===== config.mk =====
export PLATFORM = ihp-sg13g2
export DESIGN_NAME = pipe_adder
export DESIGN_NICKNAME = d
export VERILOG_FILES = /design/src/rtl/pipe_adder_pkg.sv /design/src/rtl/fa_cell.sv /design/src/rtl/pipe_adder.sv
export SDC_FILE = /design/constraint.sdc
export NUM_CORES = 1
export LEC_CHECK = 0
export BUFFER_PORTS_ARGS = -buffer_cell sg13g2_buf_1
export CAP_MARGIN = 20
export CORE_UTILIZATION = 45
export CTS_BUF_LIST = sg13g2_buf_16
export CTS_CLUSTER_SIZE = 4
export DETAILED_ROUTE_END_ITERATION = 6
export PLACE_DENSITY = 0.74
export SYNTH_ARGS = -nofsm -noshare
export SYNTH_HDL_FRONTEND = slang
export SYNTH_SLANG_ARGS = --single-unit

===== constraint.sdc =====
create_clock -name clk -period 0.94 [get_ports clk]
set_input_delay 0.094 -clock clk [delete_from_list [all_inputs] [get_ports clk]]
set_output_delay 0.094 -clock clk [all_outputs]
set_load 0.1 [all_outputs]

===== src/rtl/pipe_adder_pkg.sv =====
// pipe_adder_pkg: shared chunk-width helper and stage control record for pipe_adder.
package pipe_adder_pkg;
  function automatic int chunk_width(input int width, input int stages);
    return width / stages;
  endfunction
  typedef struct packed {
    logic valid;
    logic carry;
  } stage_ctl_t;
endpackage


===== src/rtl/fa_cell.sv =====
// fa_cell: one-bit full adder built from xor/and/or gates.
module fa_cell (
  input  logic a,
  input  logic b,
  input  logic ci,
  output logic s,
  output logic co
);
  logic p;
  assign p  = a ^ b;
  assign s  = p ^ ci;
  assign co = (a & b) | (p & ci);
endmodule


===== src/rtl/pipe_adder.sv =====
// pipe_adder: pipelined ripple-carry adder, one chunk per stage, valid/ready both sides.
// Define ADD_SUB_EN to add a sub input that turns the operation into a - b.
module pipe_adder
  import pipe_adder_pkg::*;
#(
  parameter int WIDTH  = 16,
  parameter int STAGES = 4
) (
  input  logic             clk,
  input  logic             rst_n,
  input  logic             in_valid,
  output logic             in_ready,
  input  logic [WIDTH-1:0] a,
  input  logic [WIDTH-1:0] b,
  input  logic             cin,
`ifdef ADD_SUB_EN
  input  logic             sub,
`endif
  output logic             out_valid,
  input  logic             out_ready,
  output logic [WIDTH-1:0] sum,
  output logic             cout,
  output logic             ovf
);
  localparam int CW = chunk_width(WIDTH, STAGES);
  stage_ctl_t       ctl_q [STAGES];
  logic [WIDTH-1:0] a_q [STAGES];
  logic [WIDTH-1:0] b_q [STAGES];
  logic [WIDTH-1:0] s_q [STAGES];
  logic [WIDTH-1:0] a_in [STAGES];
  logic [WIDTH-1:0] b_in [STAGES];
  logic [WIDTH-1:0] s_in [STAGES];
  logic             c_in [STAGES];
  logic             v_in [STAGES];
  logic [CW-1:0]    sc [STAGES];
  logic [CW:0]      c [STAGES];
  logic [WIDTH-1:0] b_eff;
  logic             c_eff;
  logic             ovf_q;
  logic             adv;
  logic             unused_rem;
`ifdef ADD_SUB_EN
  assign b_eff = sub ? ~b : b;
  assign c_eff = sub | cin;
`else
  assign b_eff = b;
  assign c_eff = cin;
`endif
  assign adv        = !ctl_q[STAGES-1].valid || out_ready;
  assign in_ready   = adv;
  assign out_valid  = ctl_q[STAGES-1].valid;
  assign sum        = s_q[STAGES-1];
  assign cout       = ctl_q[STAGES-1].carry;
  assign ovf        = ovf_q;
  // the last stage has no higher chunks left to forward
  assign unused_rem = ^{a_q[STAGES-1], b_q[STAGES-1]};
  for (genvar k = 0; k < STAGES; k++) begin : g_st
    if (k == 0) begin : g_src
      assign a_in[k] = a;
      assign b_in[k] = b_eff;
      assign c_in[k] = c_eff;
      assign v_in[k] = in_valid;
      assign s_in[k] = '0;
    end else begin : g_src
      assign a_in[k] = a_q[k-1];
      assign b_in[k] = b_q[k-1];
      assign c_in[k] = ctl_q[k-1].carry;
      assign v_in[k] = ctl_q[k-1].valid;
      assign s_in[k] = s_q[k-1];
    end
    assign c[k][0] = c_in[k];
    for (genvar i = 0; i < CW; i++) begin : g_bit
      fa_cell u_fa (
        .a (a_in[k][k*CW+i]),
        .b (b_in[k][k*CW+i]),
        .ci(c[k][i]),
        .s (sc[k][i]),
        .co(c[k][i+1])
      );
    end
    always_ff @(posedge clk or negedge rst_n)
      if (!rst_n) begin
        ctl_q[k] <= '0;
        a_q[k]   <= '0;
        b_q[k]   <= '0;
        s_q[k]   <= '0;
      end else if (adv) begin
        ctl_q[k]             <= '{valid: v_in[k], carry: c[k][CW]};
        a_q[k]               <= a_in[k];
        b_q[k]               <= b_in[k];
        s_q[k]               <= s_in[k];
        s_q[k][k*CW +: CW]   <= sc[k];
      end
  end
  always_ff @(posedge clk or negedge rst_n)
    if (!rst_n) ovf_q <= 1'b0;
    else if (adv) ovf_q <= c[STAGES-1][CW] ^ c[STAGES-1][CW-1];
endmodule


===== ihp-sg13g2_excerpts/config.mk =====
# Excerpt of ihp-sg13g2/config.mk
# A value set with ?= is a default, which the design's own settings replace.
export DONT_USE_CELLS += \
sg13g2_lgcp_1 \
sg13g2_sighold \
sg13g2_slgcp_1 \
sg13g2_dfrbp_2
export IO_PLACER_V ?= Metal2
export IO_PLACER_H ?= Metal3
export CORE_MARGIN ?= 17.5
export PLACE_DENSITY ?= 0.65
export MIN_ROUTING_LAYER    ?= Metal2
export MAX_ROUTING_LAYER    ?= Metal5

===== ihp-sg13g2_excerpts/tech.lef =====
# Excerpt of ihp-sg13g2/lef/sg13g2_tech.lef
LAYER Metal1
  TYPE ROUTING ;
  DIRECTION HORIZONTAL ;
  PITCH 0.42 ;
  WIDTH 0.16 ;
END Metal1
LAYER Metal2
  TYPE ROUTING ;
  DIRECTION VERTICAL ;
  PITCH 0.48 ;
  WIDTH 0.20 ;
END Metal2
LAYER Metal3
  TYPE ROUTING ;
  DIRECTION HORIZONTAL ;
  PITCH 0.42 ;
  WIDTH 0.20 ;
END Metal3
LAYER Metal4
  TYPE ROUTING ;
  DIRECTION VERTICAL ;
  PITCH 0.48 ;
  WIDTH 0.20 ;
END Metal4
LAYER Metal5
  TYPE ROUTING ;
  DIRECTION HORIZONTAL ;
  PITCH 0.42 ;
  WIDTH 0.20 ;
END Metal5
# Excerpt of ihp-sg13g2/lef/sg13g2_stdcell.lef
SITE CoreSite
  CLASS CORE ;
  SIZE 0.48 BY 3.78 ;
END CoreSite

===== ihp-sg13g2_excerpts/setRC.tcl =====
# Excerpt of ihp-sg13g2/setRC.tcl
# Resistance in kohm and capacitance in pF, per um of wire. Final timing uses extracted values instead.
set_layer_rc -layer Metal2 -resistance 2.53519E-03 -capacitance 1.69121E-04
set_layer_rc -layer Metal3 -resistance 1.54329E-03 -capacitance 1.82832E-04
set_layer_rc -layer Metal4 -resistance 6.31424E-04 -capacitance 1.66454E-04
set_layer_rc -layer Metal5 -resistance 6.84051E-04 -capacitance 8.57431E-05
set_wire_rc -signal -resistance 2.07259E-03 -capacitance 1.73072E-04
set_wire_rc -clock -resistance 2.48603E-03 -capacitance 1.44812E-04

===== ihp-sg13g2_excerpts/cells.lib =====
/* Parts of the Liberty data used for synthesis and timing (excerpt, values as in the source).
   Cells: for some kinds of gate, the type with the most total area after synthesis of the first
   run. Some cells of the worst setup path after synthesis of the first run are included. Delay
   tables are given for some arcs of that path, cut to the rows and columns near its slews and
   loads. The other tables are samples, cut to their first index points. Everything else is left
   out. */
/* ihp-sg13g2/lib/sg13g2_stdcell_typ_1p20V_25C.lib */
library (sg13g2_stdcell_typ_1p20V_25C) {
  delay_model : table_lookup;
  capacitive_load_unit (1,pf);
  leakage_power_unit : "1pW";
  time_unit : "1ns";
  voltage_unit : "1V";
  nom_temperature : 25;
  nom_voltage : 1.2;
  operating_conditions (sg13g2_stdcell_typ_1p20V_25C) {
    process : 1;
    temperature : 25;
    voltage : 1.2;
  }
  power_lut_template (POWER_7x7ds1) {
    variable_1 : input_transition_time;
    variable_2 : total_output_net_capacitance;
  }
  lu_table_template (TIMING_DELAY_7x7ds1) {
    variable_1 : input_net_transition;
    variable_2 : total_output_net_capacitance;
  }
  power_lut_template (passive_POWER_7x1ds1) {
    variable_1 : input_transition_time;
  }
  cell (sg13g2_buf_8) {
    area : 23.5872;
    pin (X) {
      direction : "output";
      function : "A";
      max_capacitance : 2.4;
      timing () {
        related_pin : "A";
        timing_sense : positive_unate;
        timing_type : combinational;
        cell_rise (TIMING_DELAY_7x7ds1) {
          index_1 ("0.0186, 0.0966");
          index_2 ("0.001, 0.1872");
          values ( \
            "0.0558704, 0.128711", \
            "0.0936785, 0.167695" \
          );
        }
      }
    }
    pin (A) {
      direction : "input";
      capacitance : 0.00856578;
    }
  }
  cell (sg13g2_dfrbpq_1) {
    area : 48.9888;
    cell_leakage_power : 510.516;
    pin (Q) {
      direction : "output";
      function : "IQ";
      max_capacitance : 0.3;
      timing () {
        related_pin : "CLK";
        timing_sense : non_unate;
        timing_type : rising_edge;
        cell_rise (TIMING_DELAY_7x7ds1) {
          index_1 ("0.0186, 0.0966, 0.174");
          index_2 ("0.0648, 0.108, 0.18");
          values ( \
            "0.336742, 0.456284, 0.655461", \
            "0.374646, 0.494267, 0.693571", \
            "0.400172, 0.519756, 0.718981" \
          );
        }
      }
    }
    pin (CLK) {
      direction : "input";
      capacitance : 0.00276968;
      internal_power () {
        rise_power (passive_POWER_7x1ds1) {
          index_1 ("0.0186, 0.0966, 0.174");
          values ( \
            "0.0110468, 0.0106605, 0.0106869" \
          );
        }
      }
    }
    pin (D) {
      direction : "input";
      capacitance : 0.00141962;
    }
    pin (RESET_B) {
      direction : "input";
      capacitance : 0.00508666;
    }
    ff (IQ,IQN) {
      clear : "RESET_B'";
      clocked_on : "CLK";
      next_state : "D";
    }
  }
  cell (sg13g2_inv_4) {
    area : 10.8864;
    pin (Y) {
      direction : "output";
      function : "!(A)";
      max_capacitance : 1.2;
      timing () {
        related_pin : "A";
        timing_sense : negative_unate;
        timing_type : combinational;
        cell_fall (TIMING_DELAY_7x7ds1) {
          index_1 ("0.0186, 0.0966, 0.174");
          index_2 ("0.001, 0.0936");
          values ( \
            "0.0162646, 0.0721143", \
            "0.0319803, 0.117677", \
            "0.0399339, 0.151627" \
          );
        }
      }
    }
    pin (A) {
      direction : "input";
      capacitance : 0.0112211;
    }
  }
  cell (sg13g2_mux2_1) {
    area : 18.144;
    cell_leakage_power : 246.339;
    pin (X) {
      direction : "output";
      function : "(!S*A0)+(S*A1)";
      max_capacitance : 0.3;
      internal_power () {
        related_pin : "S";
        rise_power (POWER_7x7ds1) {
          index_1 ("0.0186, 0.0966");
          index_2 ("0.001, 0.0234, 0.039");
          values ( \
            "0.00907677, 0.00945737, 0.00948487", \
            "0.00898543, 0.00934673, 0.00940513" \
          );
        }
      }
    }
    pin (A0) {
      direction : "input";
      capacitance : 0.00278055;
    }
    pin (A1) {
      direction : "input";
      capacitance : 0.00288461;
    }
    pin (S) {
      direction : "input";
      capacitance : 0.00505031;
    }
  }
  cell (sg13g2_nand2_1) {
    area : 7.2576;
    cell_leakage_power : 81.2456;
    pin (Y) {
      direction : "output";
      function : "!(A*B)";
      max_capacitance : 0.3;
      timing () {
        related_pin : "A";
        timing_sense : negative_unate;
        timing_type : combinational;
        cell_fall (TIMING_DELAY_7x7ds1) {
          index_1 ("0.0966, 0.174");
          index_2 ("0.001, 0.0234");
          values ( \
            "0.0529312, 0.165599", \
            "0.0657727, 0.201198" \
          );
        }
      }
    }
    pin (A) {
      direction : "input";
      capacitance : 0.00288593;
    }
    pin (B) {
      direction : "input";
      capacitance : 0.00297812;
    }
  }
  cell (sg13g2_nor2b_1) {
    area : 9.072;
    pin (Y) {
      direction : "output";
      function : "!(A+!B_N)";
      max_capacitance : 0.3;
      timing () {
        related_pin : "B_N";
        timing_sense : positive_unate;
        timing_type : combinational;
        cell_rise (TIMING_DELAY_7x7ds1) {
          index_1 ("0.3294, 0.6408, 1.263");
          index_2 ("0.001, 0.0234");
          values ( \
            "0.15766, 0.290193", \
            "0.199678, 0.335331", \
            "0.257633, 0.399417" \
          );
        }
      }
    }
    pin (A) {
      direction : "input";
      capacitance : 0.00292348;
    }
    pin (B_N) {
      direction : "input";
      capacitance : 0.00226593;
    }
  }
  cell (sg13g2_o21ai_1) {
    area : 9.072;
    cell_leakage_power : 126.64;
    pin (Y) {
      direction : "output";
      function : "!((A1+A2)*B1)";
      max_capacitance : 0.3;
      timing () {
        related_pin : "A2";
        timing_sense : negative_unate;
        timing_type : combinational;
        cell_rise (TIMING_DELAY_7x7ds1) {
          index_1 ("0.174, 0.3294");
          index_2 ("0.001, 0.0234");
          values ( \
            "0.108542, 0.286795", \
            "0.138326, 0.351492" \
          );
        }
      }
    }
    pin (A1) {
      direction : "input";
      capacitance : 0.00337155;
    }
    pin (A2) {
      direction : "input";
      capacitance : 0.0033406;
    }
    pin (B1) {
      direction : "input";
      capacitance : 0.00320963;
    }
  }
  cell (sg13g2_xnor2_1) {
    area : 14.5152;
    cell_leakage_power : 194.767;
    pin (Y) {
      direction : "output";
      function : "!(A^B)";
      max_capacitance : 0.3;
    }
    pin (A) {
      direction : "input";
      capacitance : 0.00562179;
    }
    pin (B) {
      direction : "input";
      capacitance : 0.00508831;
    }
  }
}

# After elaboration in Yosys (flattened, before gate mapping)
# Cells that the tools add are included.
[word_totals]
ff_bits = 145
latch_bits = 0
ram_bits = 0
romBits = 0
out_inout_bits = 20
wordCells = 102
mem_count = 0
[classes]
add_sub_neg = 0
n_mul = 0
div_mod_pow = 0
magnitude_cmp = 0
eq_ne = 0
n_shift = 0
mux = 0
bitwise_logic = 81
n_reduce_logical = 2
[ops]
columns = ["operator", "n"]
rows = [
  ["1-bit XOR", 33],
  ["1-bit AND", 32],
  ["1-bit OR", 16],
  ["1-bit logical NOT", 1],
  ["1-bit logical OR", 1],
]

# Longest topological paths before layout
# Gate-level depths: netlist of the first run.
[logic_depth]
depth_word = 10
mapped_depth = 7

# Cells and area by module
# From an unflattened synthesis of the first run, not the netlist that was laid out.
[unflattened]
hier_cells = 287
hier_area_um2 = 7620.5
[modules_own_cells]
columns = ["mod", "instances", "cells_each", "area_per_inst_um2"]
rows = [
  ["pipe_adder", 1, 207, 6778.6],
  ["fa_cell", 16, 5, 52.6],
]

# Worst setup path after synthesis of the first run
# No wires, ideal clock.
[synth_path]
kind = "register to register"
from = "reg ctl_q (netlist bit out_valid)"
to = "reg s_q (netlist bit sum[15])"
setup_time_ns = 0.124
arrival_ns = 1.198
required_ns = 0.816
slack_ns = -0.382
stages_incl_launch_ff = 7
n_path_buf = 2
synth_period_minus_slack_ns = 1.322
path_cell_list = "dfrbpq_1 nor2b_1 buf_8 inv_4 buf_2 o21ai_1 nand2_1"
[synth_via]
elab_chain_cells = 2
[synth_rtl]
columns = ["item", "line_no", "rtl"]
rows = [
  ["start, declared", "pipe_adder.sv:26", "stage_ctl_t ctl_q [STAGES];"],
  ["start signal, assigned by index", "pipe_adder.sv:88", "ctl_q[k] <= '{valid: v_in[k], carry: c[k][CW]};"],
  ["1-bit logical NOT", "pipe_adder.sv:49", "assign adv = !ctl_q[STAGES-1].valid || out_ready;"],
  ["1-bit logical OR", "pipe_adder.sv:49", ""],
  ["net in_ready", "pipe_adder.sv:12", "output logic in_ready,"],
  ["end signal, assigned by index", "pipe_adder.sv:91", "s_q[k] <= s_in[k];"],
  ["end signal, assigned by index", "pipe_adder.sv:92", "s_q[k][k*CW +: CW] <= sc[k];"],
  ["end, declared", "pipe_adder.sv:29", "logic [WIDTH-1:0] s_q [STAGES];"],
]
# The timed path passes the listed nets, and every way through them passes these cells.
# A chain may end at the register's enable or synchronous reset.

# Final worst setup path of the first run
[layout_path]
from = "reg a_q (netlist bit a_in[12])"
to = "reg ovf_q (netlist: ovf)"
[layout_via]
elab_chain_cells = 10
[layout_rtl]
columns = ["item", "line_no", "rtl"]
rows = [
  ["start, declared", "pipe_adder.sv:27", "logic [WIDTH-1:0] a_q [STAGES];"],
  ["start signal, assigned by index", "pipe_adder.sv:89", "a_q[k] <= a_in[k];"],
  ["1-bit XOR", "fa_cell.sv:10", "assign p = a ^ b;"],
  ["1-bit AND", "fa_cell.sv:12", "assign co = (a & b) | (p & ci);"],
  ["1-bit OR *", "fa_cell.sv:12", ""],
  ["1-bit AND *", "fa_cell.sv:12", ""],
  ["1-bit OR *", "fa_cell.sv:12", ""],
  ["1-bit AND *", "fa_cell.sv:12", ""],
  ["1-bit OR *", "fa_cell.sv:12", ""],
  ["1-bit AND", "fa_cell.sv:12", ""],
  ["1-bit OR", "fa_cell.sv:12", ""],
  ["1-bit XOR *", "pipe_adder.sv:97", "else if (adv) ovf_q <= c[STAGES-1][CW] ^ c[STAGES-1][CW-1];"],
  ["end signal, assigned", "pipe_adder.sv:97", ""],
  ["end, declared", "pipe_adder.sv:39", "logic ovf_q;"],
]
# Every way passes the cells marked *; elsewhere a longest branch is shown, timed or not.

# The excerpt's cells in the synthesized netlist of the first run
[synth_cells_by_type]
columns = ["cell", "n", "area_um2"]
rows = [
  ["dfrbpq_1", 97, 4751.9],
  ["mux2_1", 76, 1378.9],
  ["xnor2_1", 18, 261.3],
  ["nand2_1", 35, 254.0],
  ["o21ai_1", 25, 226.8],
  ["buf_8", 1, 23.6],
  ["inv_4", 1, 10.9],
  ["nor2b_1", 1, 9.1],
  ["types not in the excerpt (19)", 97, 1013.8],
  ["total", 351, 7930.3],
]

# Worst setup path after synthesis of the first run, arc by arc
# No wires, ideal clock.
[synth_launch]
kind = "register to register"
launch_clock_arrival_ns = 0.0000
[synth_arcs]
columns = ["cell", "arc", "edges", "input_slew_ns", "fanout", "load_cap_pF", "arc_delay_ns", "t_out_ns"]
rows = [
  ["dfrbpq_1", "CLK->Q", "rise->rise", 0.0000, 2, 0.1023, 0.4314, 0.4314],
  ["nor2b_1", "B_N->Y", "rise->rise", 0.4194, 1, 0.0087, 0.2157, 0.6472],
  ["buf_8", "A->X", "rise->rise", 0.0944, 7, 0.0297, 0.1040, 0.7512],
  ["inv_4", "A->Y", "rise->fall", 0.0315, 10, 0.0331, 0.0400, 0.7911],
  ["buf_2", "A->X", "fall->fall", 0.0331, 10, 0.1287, 0.2212, 1.0123],
  ["o21ai_1", "A2->Y", "fall->rise", 0.2038, 1, 0.0029, 0.1302, 1.1425],
  ["nand2_1", "A->Y", "rise->fall", 0.0993, 1, 0.0014, 0.0556, 1.1981],
]
[synth_path_end]
arrival_ns = 1.1981
required_ns = 0.8162
slack_ns = -0.3819

==> impl_metrics.json, run 1 <==
{
  "peakVddDrop_uv": 12900,
  "drt-vias-per-instance": 5.85,
  "slowest_delay_ps": 190,
  "first_global_vias": 3105,
  "grt_max_degree": 17,
  "rsz0062_at_grt": "true",
  "max-slew-margin-rel_pct": 88.7,
  "hold_buffers": 0,
  "yosys.area.top_type": "dfrbpq_1",
  "synth_cell_types": 27,
  "numCtsBuffers": 17,
  "insertion_delay_ps": 220,
  "cp_cell_sequence": "or2_1 > a221oi_1 > buf_2 > o21ai_1 > a21o_1 > a22oi_1",
  "internal_power_mw": 13.7,
  "io_pins": 57,
  "failed_checks": "max-fanout violations, negative setup slack",
  "tightest_slew_ps": 283,
  "netSwitchingPower_mw": 5.22,
  "yosysTopAreaCellShare_pct": 59.9,
  "finalPower_mw": 18.9,
  "synth_area_per_cell_um2": 22.6,
  "drcViolationCount": 0,
  "fin_ws_ps": -79.4,
  "via_count": 2942,
  "drt-initial-drc-count": 128,
  "criticalPathCategory": "flop to flop",
  "cts_sinks": 97,
  "netlist_top_cells_area": "dfrbpq_1, mux2_1, xnor2_1, nand2_1, o21ai_1",
  "cts_tree": "built",
  "synth_seq_cells": 97,
  "cts_buffer_depth": 2,
  "p_leak_nw": 516,
  "layout_min_cycle_time_ps": 1020,
  "drive_gt1_share_pct": 19.5,
  "first_pass_iters": 4,
  "fin_skew_ps": 12.2,
  "dp.cells": 457,
  "die-area_um2": 28100,
  "yosys_warnings": 1,
  "drv_fanout": 1,
  "final_hold_viol_count": 0,
  "critPathMaxFanout": 4,
  "setup_viol": 6,
  "start_util_pct": 46.6,
  "critPathBufInv": 1,
  "syn-cell-area_um2": 7930,
  "antenna_cells": 0,
  "gp_congestion": 0.474,
  "cp.required_ps": 1030,
  "ant_nets": 0,
  "grt_overflow": 0,
  "syn_inst": 351,
  "period_share_pct": 108,
  "area_delta_synth_final_pct": 31.2,
  "dp_hpwl_um": 9390,
  "synth_nets": 388,
  "power_frac_comb_pct": 33.0,
  "grt_pass1_wl_um": 20300,
  "crit_arrival_ps": 1110,
  "status": "complete, but fails checks",
  "seq_area_frac_synth_pct": 59.9,
  "pwr-share-clk_pct": 20.8,
  "finalInstanceArea_um2": 10400,
  "tap_cells": 0,
  "cp-end-kind": "flop",
  "cp-start-kind": "flop",
  "wl_per_cell_um": 25.9,
  "finalWirelength_um": 13000,
  "die_w_um": 168,
  "fmaxAchievable_mhz": 981,
  "core_area_um2": 17000,
  "seq_power_share_pct": 46.3,
  "port_buffers": 56,
  "crit_slowest_cell": "dfrbpq_2",
  "dieHeight_um": 168,
  "hp-class": "primary input to flop",
  "power_density_nw_per_um2": 1820,
  "final_nets": 527,
  "drv_slew": 0,
  "drv_cap": 0,
  "cts.clk_slew.worst_paths_ps": 30,
  "cts_max_level": 4,
  "row_count": 34,
  "critPathTopFamily": "compound AO/OA/AOI/OAI gates",
  "root_buffer": "buf_16",
  "fin_cells": 503,
  "grt_use_total_pct": 6.38,
  "placed_cell_area_um2": 8860,
  "swShare_pct": 27.6,
  "antenna_found_initial": 0
}
-- path summary, 6_finish.rpt --
check	to	slack, ps	from	cells past startpoint
worst max-delay path	ovf$_DFFE_PN0P_	-80	a_in[12]$_DFFE_PN0P_	6
worst min-delay path	b_in[37]$_DFFE_PN0P_	60	b[5]	2
worst max register to register	ovf$_DFFE_PN0P_	-80	a_in[12]$_DFFE_PN0P_	6
worst min register to register	s_in[20]$_DFFE_PN0P_	290	s_in[20]$_DFFE_PN0P_	2
max in group asynchronous	c[5]$_DFFE_PN0P_	230	rst_n	4
min in group asynchronous	b_in[45]$_DFFE_PN0P_	180	rst_n	1
-- metrics by stage --
stage	util (%)	hold WS (ps)	TNS, ps	setup slack [ps]
finish	61.1	63.5	-308	-79.4
global route	61.1	21.1	-2460	-138
CTS	58.0	47.4	-102	-48.3
detailed placement	52.0	276	-79.7	-15.9
global placement	51.9	273	0	17.8
floorplan	-	191	-1850	-49.6
-- power by group through the flow --
stage               clock network [mW]  registers [mW]  logic (mW)
finish                            3.93            8.75        6.24
global route                      4.14            8.93        6.68
CTS                               3.97            8.73        5.64
detailed placement                   0            8.76        5.40
global placement                     0            8.70        5.26
floorplan                            0            9.96        2.84
-- sequential cells by signal, summed over array words and instances, names as in the netlist, 3 cells and up --
name   count
a_in      24
b_in      24
c          3
ctl_q      3
s_in      24
sum       16
-- placed cells by master, fill, tap and decap left out, types with 2 or more instances in the layout --
cell and n:
buf_2 34, inv_1 19, nor3_1 3, a21oi_1 11
nor2_2 2, and2_1 5, nor2_1 12, and2_2 2
mux2_1 76, buf_1 69, xor2_1 13, buf_16 30
or3_1 3, dfrbpq_1 89, nand2b_1 2, buf_8 13
nand3_1 10, buf_4 4, nand2_1 34, o21ai_1 25
dfrbpq_2 8, a22oi_1 11, xnor2_1 18, or2_1 2
-- cell usage after synthesis --
cell      number
a21o_1         1
a21oi_1       11
a221oi_1       1
a22oi_1       11
and2_1         7
buf_1          1
buf_2          2
buf_4          9
buf_8          1
dfrbpq_1      97
inv_1          4
inv_4          1
mux2_1        76
mux2_2         1
nand2_1       35
nand2b_1       2
nand3_1       10
nand3b_1       1
nor2_1        14
nor2b_1        1
nor3_1         3
o21ai_1       25
or2_1          2
or2_2          1
or3_1          3
xnor2_1       18
xor2_1        13
-- routing by layer --
layer / routed length [µm] / track usage [%] / vias to the layer above
Metal3: 5280 / 9.45 / 35
Metal5: 0 / 0 / -
Metal1: - / - / 1599
Metal4: 178 / 0 / 0
Metal2: 7570 / 16.9 / 1308
-- layout make-up --
cell class	instances	area, µm²
Clock inverter	15	81.6
Clock buffer	17	771
Sequential cell	97	4770
Timing Repair Buffer	133	1760
Fill cell	789	6620
Multi-Input combinational cell	236	2980
Inverter	5	39.9
-- cells by family after synthesis --
family                 share of synthesized area [%]
flip-flops                                      59.9
AND/OR/NAND/NOR                                 8.12
multiplexers                                    17.6
AO/OA/AOI/OAI                                   5.97
XOR/XNOR                                        5.67
buffers and inverters                           2.68
-- repair_timing --
action,4_1_cts,5_1_grt
pin swaps,1,12
hold endpoints to repair,0,0
resized for setup,15,50
setup endpoints to repair,11,72
setup buffers,4,11
-- worst register-to-register path, delay by kind of cell, from the launching register on --
family	cells	stage delay (ps)
compound gates	4	470
flops	1	190
simple gates	1	120
buf+inv	1	120
(Power assumes the default switching activity.)
==> inputs of run 2 (changes only) <==
--- a/config.mk
+++ b/config.mk
@@ -14,4 +14,5 @@
 export PLACE_DENSITY = 0.74
 export SYNTH_ARGS = -nofsm -noshare
 export SYNTH_HDL_FRONTEND = slang
+export SYNTH_HIERARCHICAL = 1
 export SYNTH_SLANG_ARGS = --single-unit
==> impl_metrics.json, run 2 <==
{
  "drcViolationCount": 0,
  "antenna_cells": 0,
  "period_share_pct": 121,
  "regToRegSetupSlack_ps": -200,
  "ys.flop_type": "dfrbpq_1",
  "drv_fanout": 1,
  "row_count": 34,
  "fin_ws_ps": -199,
  "synth_most_common_cell": "dfrbpq_1",
  "netlist_top_cells_area": "dfrbpq_1, mux2_1, xnor2_1, nor2_1, a21oi_1",
  "layout_commonest_cell": "mux2_1",
  "cts_max_level": 4,
  "layout_common_cells": "mux2_1, dfrbpq_1, buf_1",
  "numCtsBuffers": 17,
  "synth_area_per_cell_um2": 26.6,
  "grt_overflow": 0,
  "finalPower_mw": 18.5,
  "yosys_warnings": 19,
  "hold_path_depth": 2,
  "die-area_um2": 27300,
  "status": "complete, but fails checks",
  "final_hold_viol_count": 0,
  "start_util_pct": 45.8,
  "cts_tree": "built",
  "fmaxAchievable_mhz": 878,
  "failed_checks": "max-fanout violations, negative setup slack",
  "area_delta_synth_final_pct": 28.8,
  "dieHeight_um": 165,
  "p_leak_nw": 515,
  "hold_buffers": 0,
  "critPathMaxFanout": 4,
  "core_area_um2": 16700,
  "ant_nets": 0,
  "cts_sinks": 97,
  "insertion_delay_ps": 210,
  "first_global_vias": 2706,
  "drt-initial-drc-count": 77,
  "antenna_found_initial": 0,
  "grt_pass1_wl_um": 17500,
  "seq_area_frac_synth_pct": 62.4,
  "synth_common_cells": "dfrbpq_1, mux2_1, nor2_1, xnor2_1, a21oi_1",
  "tightest_slew_ps": 256,
  "synth_nets": 324,
  "yosysTopAreaCellShare_pct": 62.4,
  "io_pins": 57,
  "die_w_um": 165,
  "root_buffer": "buf_16",
  "holdPathEnd": "a_in[38]$_DFFE_PN0P_",
  "cp-end-kind": "flop",
  "final_util_pct": 58.9,
  "reg2reg_depth": 10,
  "holdWs_ps": 68.6,
  "power_density_nw_per_um2": 1880,
  "final_nets": 467,
  "cp.required_ps": 1040,
  "first_pass_iters": 4,
  "r2r-start": "b_in[12]$_DFFE_PN0P_",
  "layout_min_cycle_time_ps": 1140,
  "hold_path_startpoint": "a[6]",
  "rsz0062_at_grt": "true",
  "peakVddDrop_uv": 20200,
  "port_buffers": 56,
  "yosys.area.top_type": "dfrbpq_1",
  "grt_max_degree": 17,
  "grt_use_total_pct": 5.84,
  "cts_buffer_depth": 2,
  "finalWirelength_um": 10900,
  "cts.clk_slew.worst_paths_ps": 30,
  "dp_hpwl_um": 8040,
  "criticalPathCategory": "flop to flop",
  "cp-start-kind": "flop",
  "synth_seq_cells": 97,
  "max-slew-margin-rel_pct": 89.8,
  "fin_skew_ps": 3.98,
  "crit_arrival_ps": 1230,
  "timing.rr.end": "sum[15]$_DFFE_PN0P_",
  "hp-class": "primary input to flop",
  "synth_cell_types": 9,
  "drv_slew": 0,
  "drive_gt1_share_pct": 26.0,
  "wl_per_cell_um": 24.6,
  "tap_cells": 0,
  "syn-cell-area_um2": 7620,
  "drt-vias-per-instance": 5.47,
  "n_fill_cell": 811,
  "syn_inst": 287,
  "drv_cap": 0,
  "setup_viol": 10,
  "via_count": 2425,
  "gp_congestion": 0.469
}
run 2: changes by cell type in the layout (fill, tap and decap cells not counted), sizes merged, moves of 5 or more:
cell   change
nand2     -35
o21ai     -25
mux2      +19
nor2      +18
xnor2     +14
xor2      -12
a22oi     -11
nand3     -10
and2       -7
a21oi      +5
inv        -5
run 2: where the power goes:
part,switching [mW],internal (mW)
sequential,0.686,8.03
clock,1.24,2.66
combinational,3.01,2.86
run 2: how the worst max path moves through the flow:
stage	from	endpoint	slack, ps	depth (start not counted)
after floorplan	c[0]$_DFFE_PN0P_	ovf$_DFFE_PN0P_	-180	10
after detailed placement	c[0]$_DFFE_PN0P_	ovf$_DFFE_PN0P_	-210	10
after CTS	b_in[12]$_DFFE_PN0P_	ovf$_DFFE_PN0P_	-190	10
after global placement	c[0]$_DFFE_PN0P_	ovf$_DFFE_PN0P_	-170	10
final	b_in[12]$_DFFE_PN0P_	sum[15]$_DFFE_PN0P_	-200	10
after global routing	c[0]$_DFFE_PN0P_	ovf$_DFFE_PN0P_	-330	10
run 2: layout make-up:
class	count	area, µm²	share of cell area, %
Sequential cell	97	4760	48.5
Timing Repair Buffer	135	1440	14.6
Multi-Input combinational cell	179	2760	28.1
Clock buffer	17	771	7.86
Clock inverter	15	81.6	0.832
run 2: cell families after synthesis:
| logic type | synth area share, % |
|---|---|
| XOR/XNOR | 6.29 |
| buffers and inverters | 3.31 |
| multiplexers | 22.9 |
| flip-flops | 62.4 |
| AO/OA/AOI/OAI | 1.90 |
| AND/OR/NAND/NOR | 3.29 |
run 2: per-layer routing:
layer   wire (µm)  track usage [%]
Metal5          0                0
Metal3       4530             8.58
Metal4         53                0
Metal2       6300             15.6
run 2: worst max-delay path: stages (launching register included):
cell	delay [ps]
dfrbpq_2	190
a21oi_2	70
nor2_2	80
a21oi_2	70
nor2_2	80
a21oi_2	70
nor2_2	90
buf_2	100
xnor2_1	90
xnor2_1	100
mux2_1	100
run 2: stage by stage:
step / TNS (ps) / area, µm² / setup slack [ps] / instances
floorplan: -777 / 7750 / -180 / 287
global placement: -1290 / 8680 / -170 / 398
detailed placement: -1760 / 8680 / -213 / 398
CTS: -1330 / 9730 / -190 / 443
global route: -2250 / 9810 / -330 / 443
finish: -1230 / 9810 / -199 / 443
run 2: repair_timing:
| action | 4_1_cts | 5_1_grt |
|---|---|---|
| gates resized for setup | 12 | 15 |
| pin swaps | 19 | 9 |
| hold endpoints to repair | 0 | 0 |
| endpoints found under the setup margin | 11 | 50 |
| setup buffers | 13 | 5 |
==> inputs of run 3 (changes only) <==
--- a/config.mk
+++ b/config.mk
@@ -7,11 +7,13 @@
 export LEC_CHECK = 0
 export BUFFER_PORTS_ARGS = -buffer_cell sg13g2_buf_1
 export CAP_MARGIN = 20
+export CORE_MARGIN = 18
 export CORE_UTILIZATION = 45
 export CTS_BUF_LIST = sg13g2_buf_16
 export CTS_CLUSTER_SIZE = 4
 export DETAILED_ROUTE_END_ITERATION = 6
 export PLACE_DENSITY = 0.74
+export SKIP_CTS_REPAIR_TIMING = 1
 export SYNTH_ARGS = -nofsm -noshare
 export SYNTH_HDL_FRONTEND = slang
 export SYNTH_HIERARCHICAL = 1
==> impl_metrics.json, run 3 (synthesis results as in run 2) <==
{
  "status": "complete, but fails checks",
  "failed_checks": "max-fanout violations, negative setup slack",
  "finalPower_mw": 18.4,
  "drt-vias-per-instance": 5.62,
  "layout_commonest_cell": "mux2_1",
  "core_area_um2": 16700,
  "layout_min_cycle_time_ps": 1140,
  "cts.clk_slew.worst_paths_ps": 30,
  "metal2Wirelength_um": 6250,
  "internal_power_mw": 13.5,
  "tightest_slew_ps": 228,
  "peakVddDrop_uv": 24700,
  "port_buffers": 56,
  "drv_fanout": 1,
  "drcViolationCount": 0,
  "ant_nets": 0,
  "dp_slack_ps": -241,
  "max-slew-margin-rel_pct": 90.9,
  "p_leak_nw": 519,
  "io_pins": 57,
  "cts_max_level": 4,
  "grt_overflow": 0,
  "swShare_pct": 26.8,
  "slowest_delay_ps": 190,
  "cp_cell_sequence": "a21oi_2 > nor2_2 > a21oi_2 > nor2_2 > a21oi_2 > nor2_2 > buf_1 > xnor2_1 > xnor2_1 > mux2_1",
  "netSwitchingPower_mw": 4.94,
  "grt_use_total_pct": 5.73,
  "numCtsBuffers": 17,
  "period_share_pct": 122,
  "fin_setup_tns_ps": -1310,
  "wl_metal3_um": 4650,
  "antenna_found_initial": 0,
  "root_buffer": "buf_16",
  "cts_buffer_depth": 2,
  "reg2reg_depth": 10,
  "dp_hpwl_um": 8180,
  "layout_common_cells": "mux2_1, buf_1, dfrbpq_1",
  "drv_cap": 0,
  "fin_skew_ps": 3.80,
  "tap_cells": 0,
  "cp-end-kind": "flop",
  "crit_arrival_ps": 1240,
  "final_nets": 472,
  "rsz0062_at_grt": "true",
  "grt_max_degree": 17,
  "area_delta_synth_final_pct": 27.4,
  "critPathMaxFanout": 4,
  "hp-class": "primary input to flop",
  "holdWs_ps": 68.9,
  "first_pass_iters": 6,
  "cp.required_ps": 1040,
  "fmaxAchievable_mhz": 874,
  "seq_power_share_pct": 47.3,
  "drv_slew": 0,
  "first_global_vias": 2813,
  "finalWirelength_um": 11000,
  "final_hold_viol_count": 0,
  "die-area_um2": 27600,
  "timing.rr.end": "sum[15]$_DFFE_PN0P_",
  "gp_congestion": 0.469,
  "cts_sinks": 97,
  "fin_ws_ps": -205,
  "cp-start-kind": "flop",
  "wl_per_cell_um": 24.6,
  "worstSetupEndpoint": "sum[15]$_DFFE_PN0P_",
  "via_count": 2518,
  "crit_slowest_cell": "dfrbpq_2",
  "setup_viol": 10,
  "pwr-share-clk_pct": 21.2,
  "insertion_delay_ps": 210,
  "dieHeight_um": 166,
  "regToRegSetupSlack_ps": -200,
  "grt_pass1_wl_um": 17800,
  "metal4_length_um": 122,
  "drt-initial-drc-count": 96,
  "r2r-start": "c[0]$_DFFE_PN0P_",
  "die_w_um": 166,
  "fin_cells": 448,
  "antenna_cells": 0,
  "power_density_nw_per_um2": 1900,
  "drive_gt1_share_pct": 22.3,
  "dp.cells": 400,
  "startpoint": "c[0]$_DFFE_PN0P_",
  "power_frac_comb_pct": 31.5,
  "cts_tree": "built",
  "start_util_pct": 45.8,
  "criticalPathCategory": "flop to flop",
  "row_count": 34
}
[run 3: changes by cell type in the layout (fill, tap and decap cells not counted)]
cell / change
buf_8: -7
nor2_2: -4
nor2_1: +4
buf_2: -3
buf_4: -1
buf_1: +16
[run 3: cell type report]
type | instances | area (µm²)
Clock buffer | 17 | 771
Clock inverter | 15 | 81.6
Fill cell | 814 | 6950
Multi-Input combinational cell | 179 | 2750
Sequential cell | 97 | 4760
Timing Repair Buffer | 140 | 1340
[run 3: worst min-delay path by stage]
stage                                    start                     to  slack, ps  cells past startpoint
after floorplan                          rst_n   a_in[12]$_DFFE_PN0P_        190                      0
after global placement    ctl_q[3]$_DFFE_PN0P_  out_valid$_DFFE_PN0P_        280                      1
after detailed placement  ctl_q[3]$_DFFE_PN0P_  out_valid$_DFFE_PN0P_        280                      1
after CTS                                 a[6]   a_in[38]$_DFFE_PN0P_         40                      2
after global routing                      a[6]   a_in[38]$_DFFE_PN0P_         40                      2
final                                     a[6]   a_in[38]$_DFFE_PN0P_         70                      2
[run 3: stage by stage]
stage,instance area [µm²],util (%)
3_5_place_dp,8600,51.6
2_1_floorplan,7750,-
5_1_grt,9710,58.3
3_3_place_gp,8600,51.6
6_report,9710,58.3
4_1_cts,9450,56.7
[run 3: critical path: cells and delay by family, from the launching register on]
kind            cells  cell delay, ps
simple gates        3             250
buf+inv             1              90
compound gates      3             200
mux                 1             100
flops               1             190
xor+xnor            2             200
[run 3: metal layers]
layer / track usage [%] / share of wire [%]
Metal2: 15.1 / 57
Metal3: 8.61 / 42
Metal4: 0.0657 / 1.1
Metal5: 0 / 0
[run 3: power by group through the flow]
stage | Clock, mW | Sequential (mW) | Combinational [mW]
2_1_floorplan | 0 | 10.0 | 3.05
3_3_place_gp | 0 | 8.71 | 5.39
3_5_place_dp | 0 | 8.78 | 5.53
4_1_cts | 3.97 | 8.75 | 5.58
5_1_grt | 4.13 | 8.89 | 6.26
6_report | 3.90 | 8.71 | 5.80
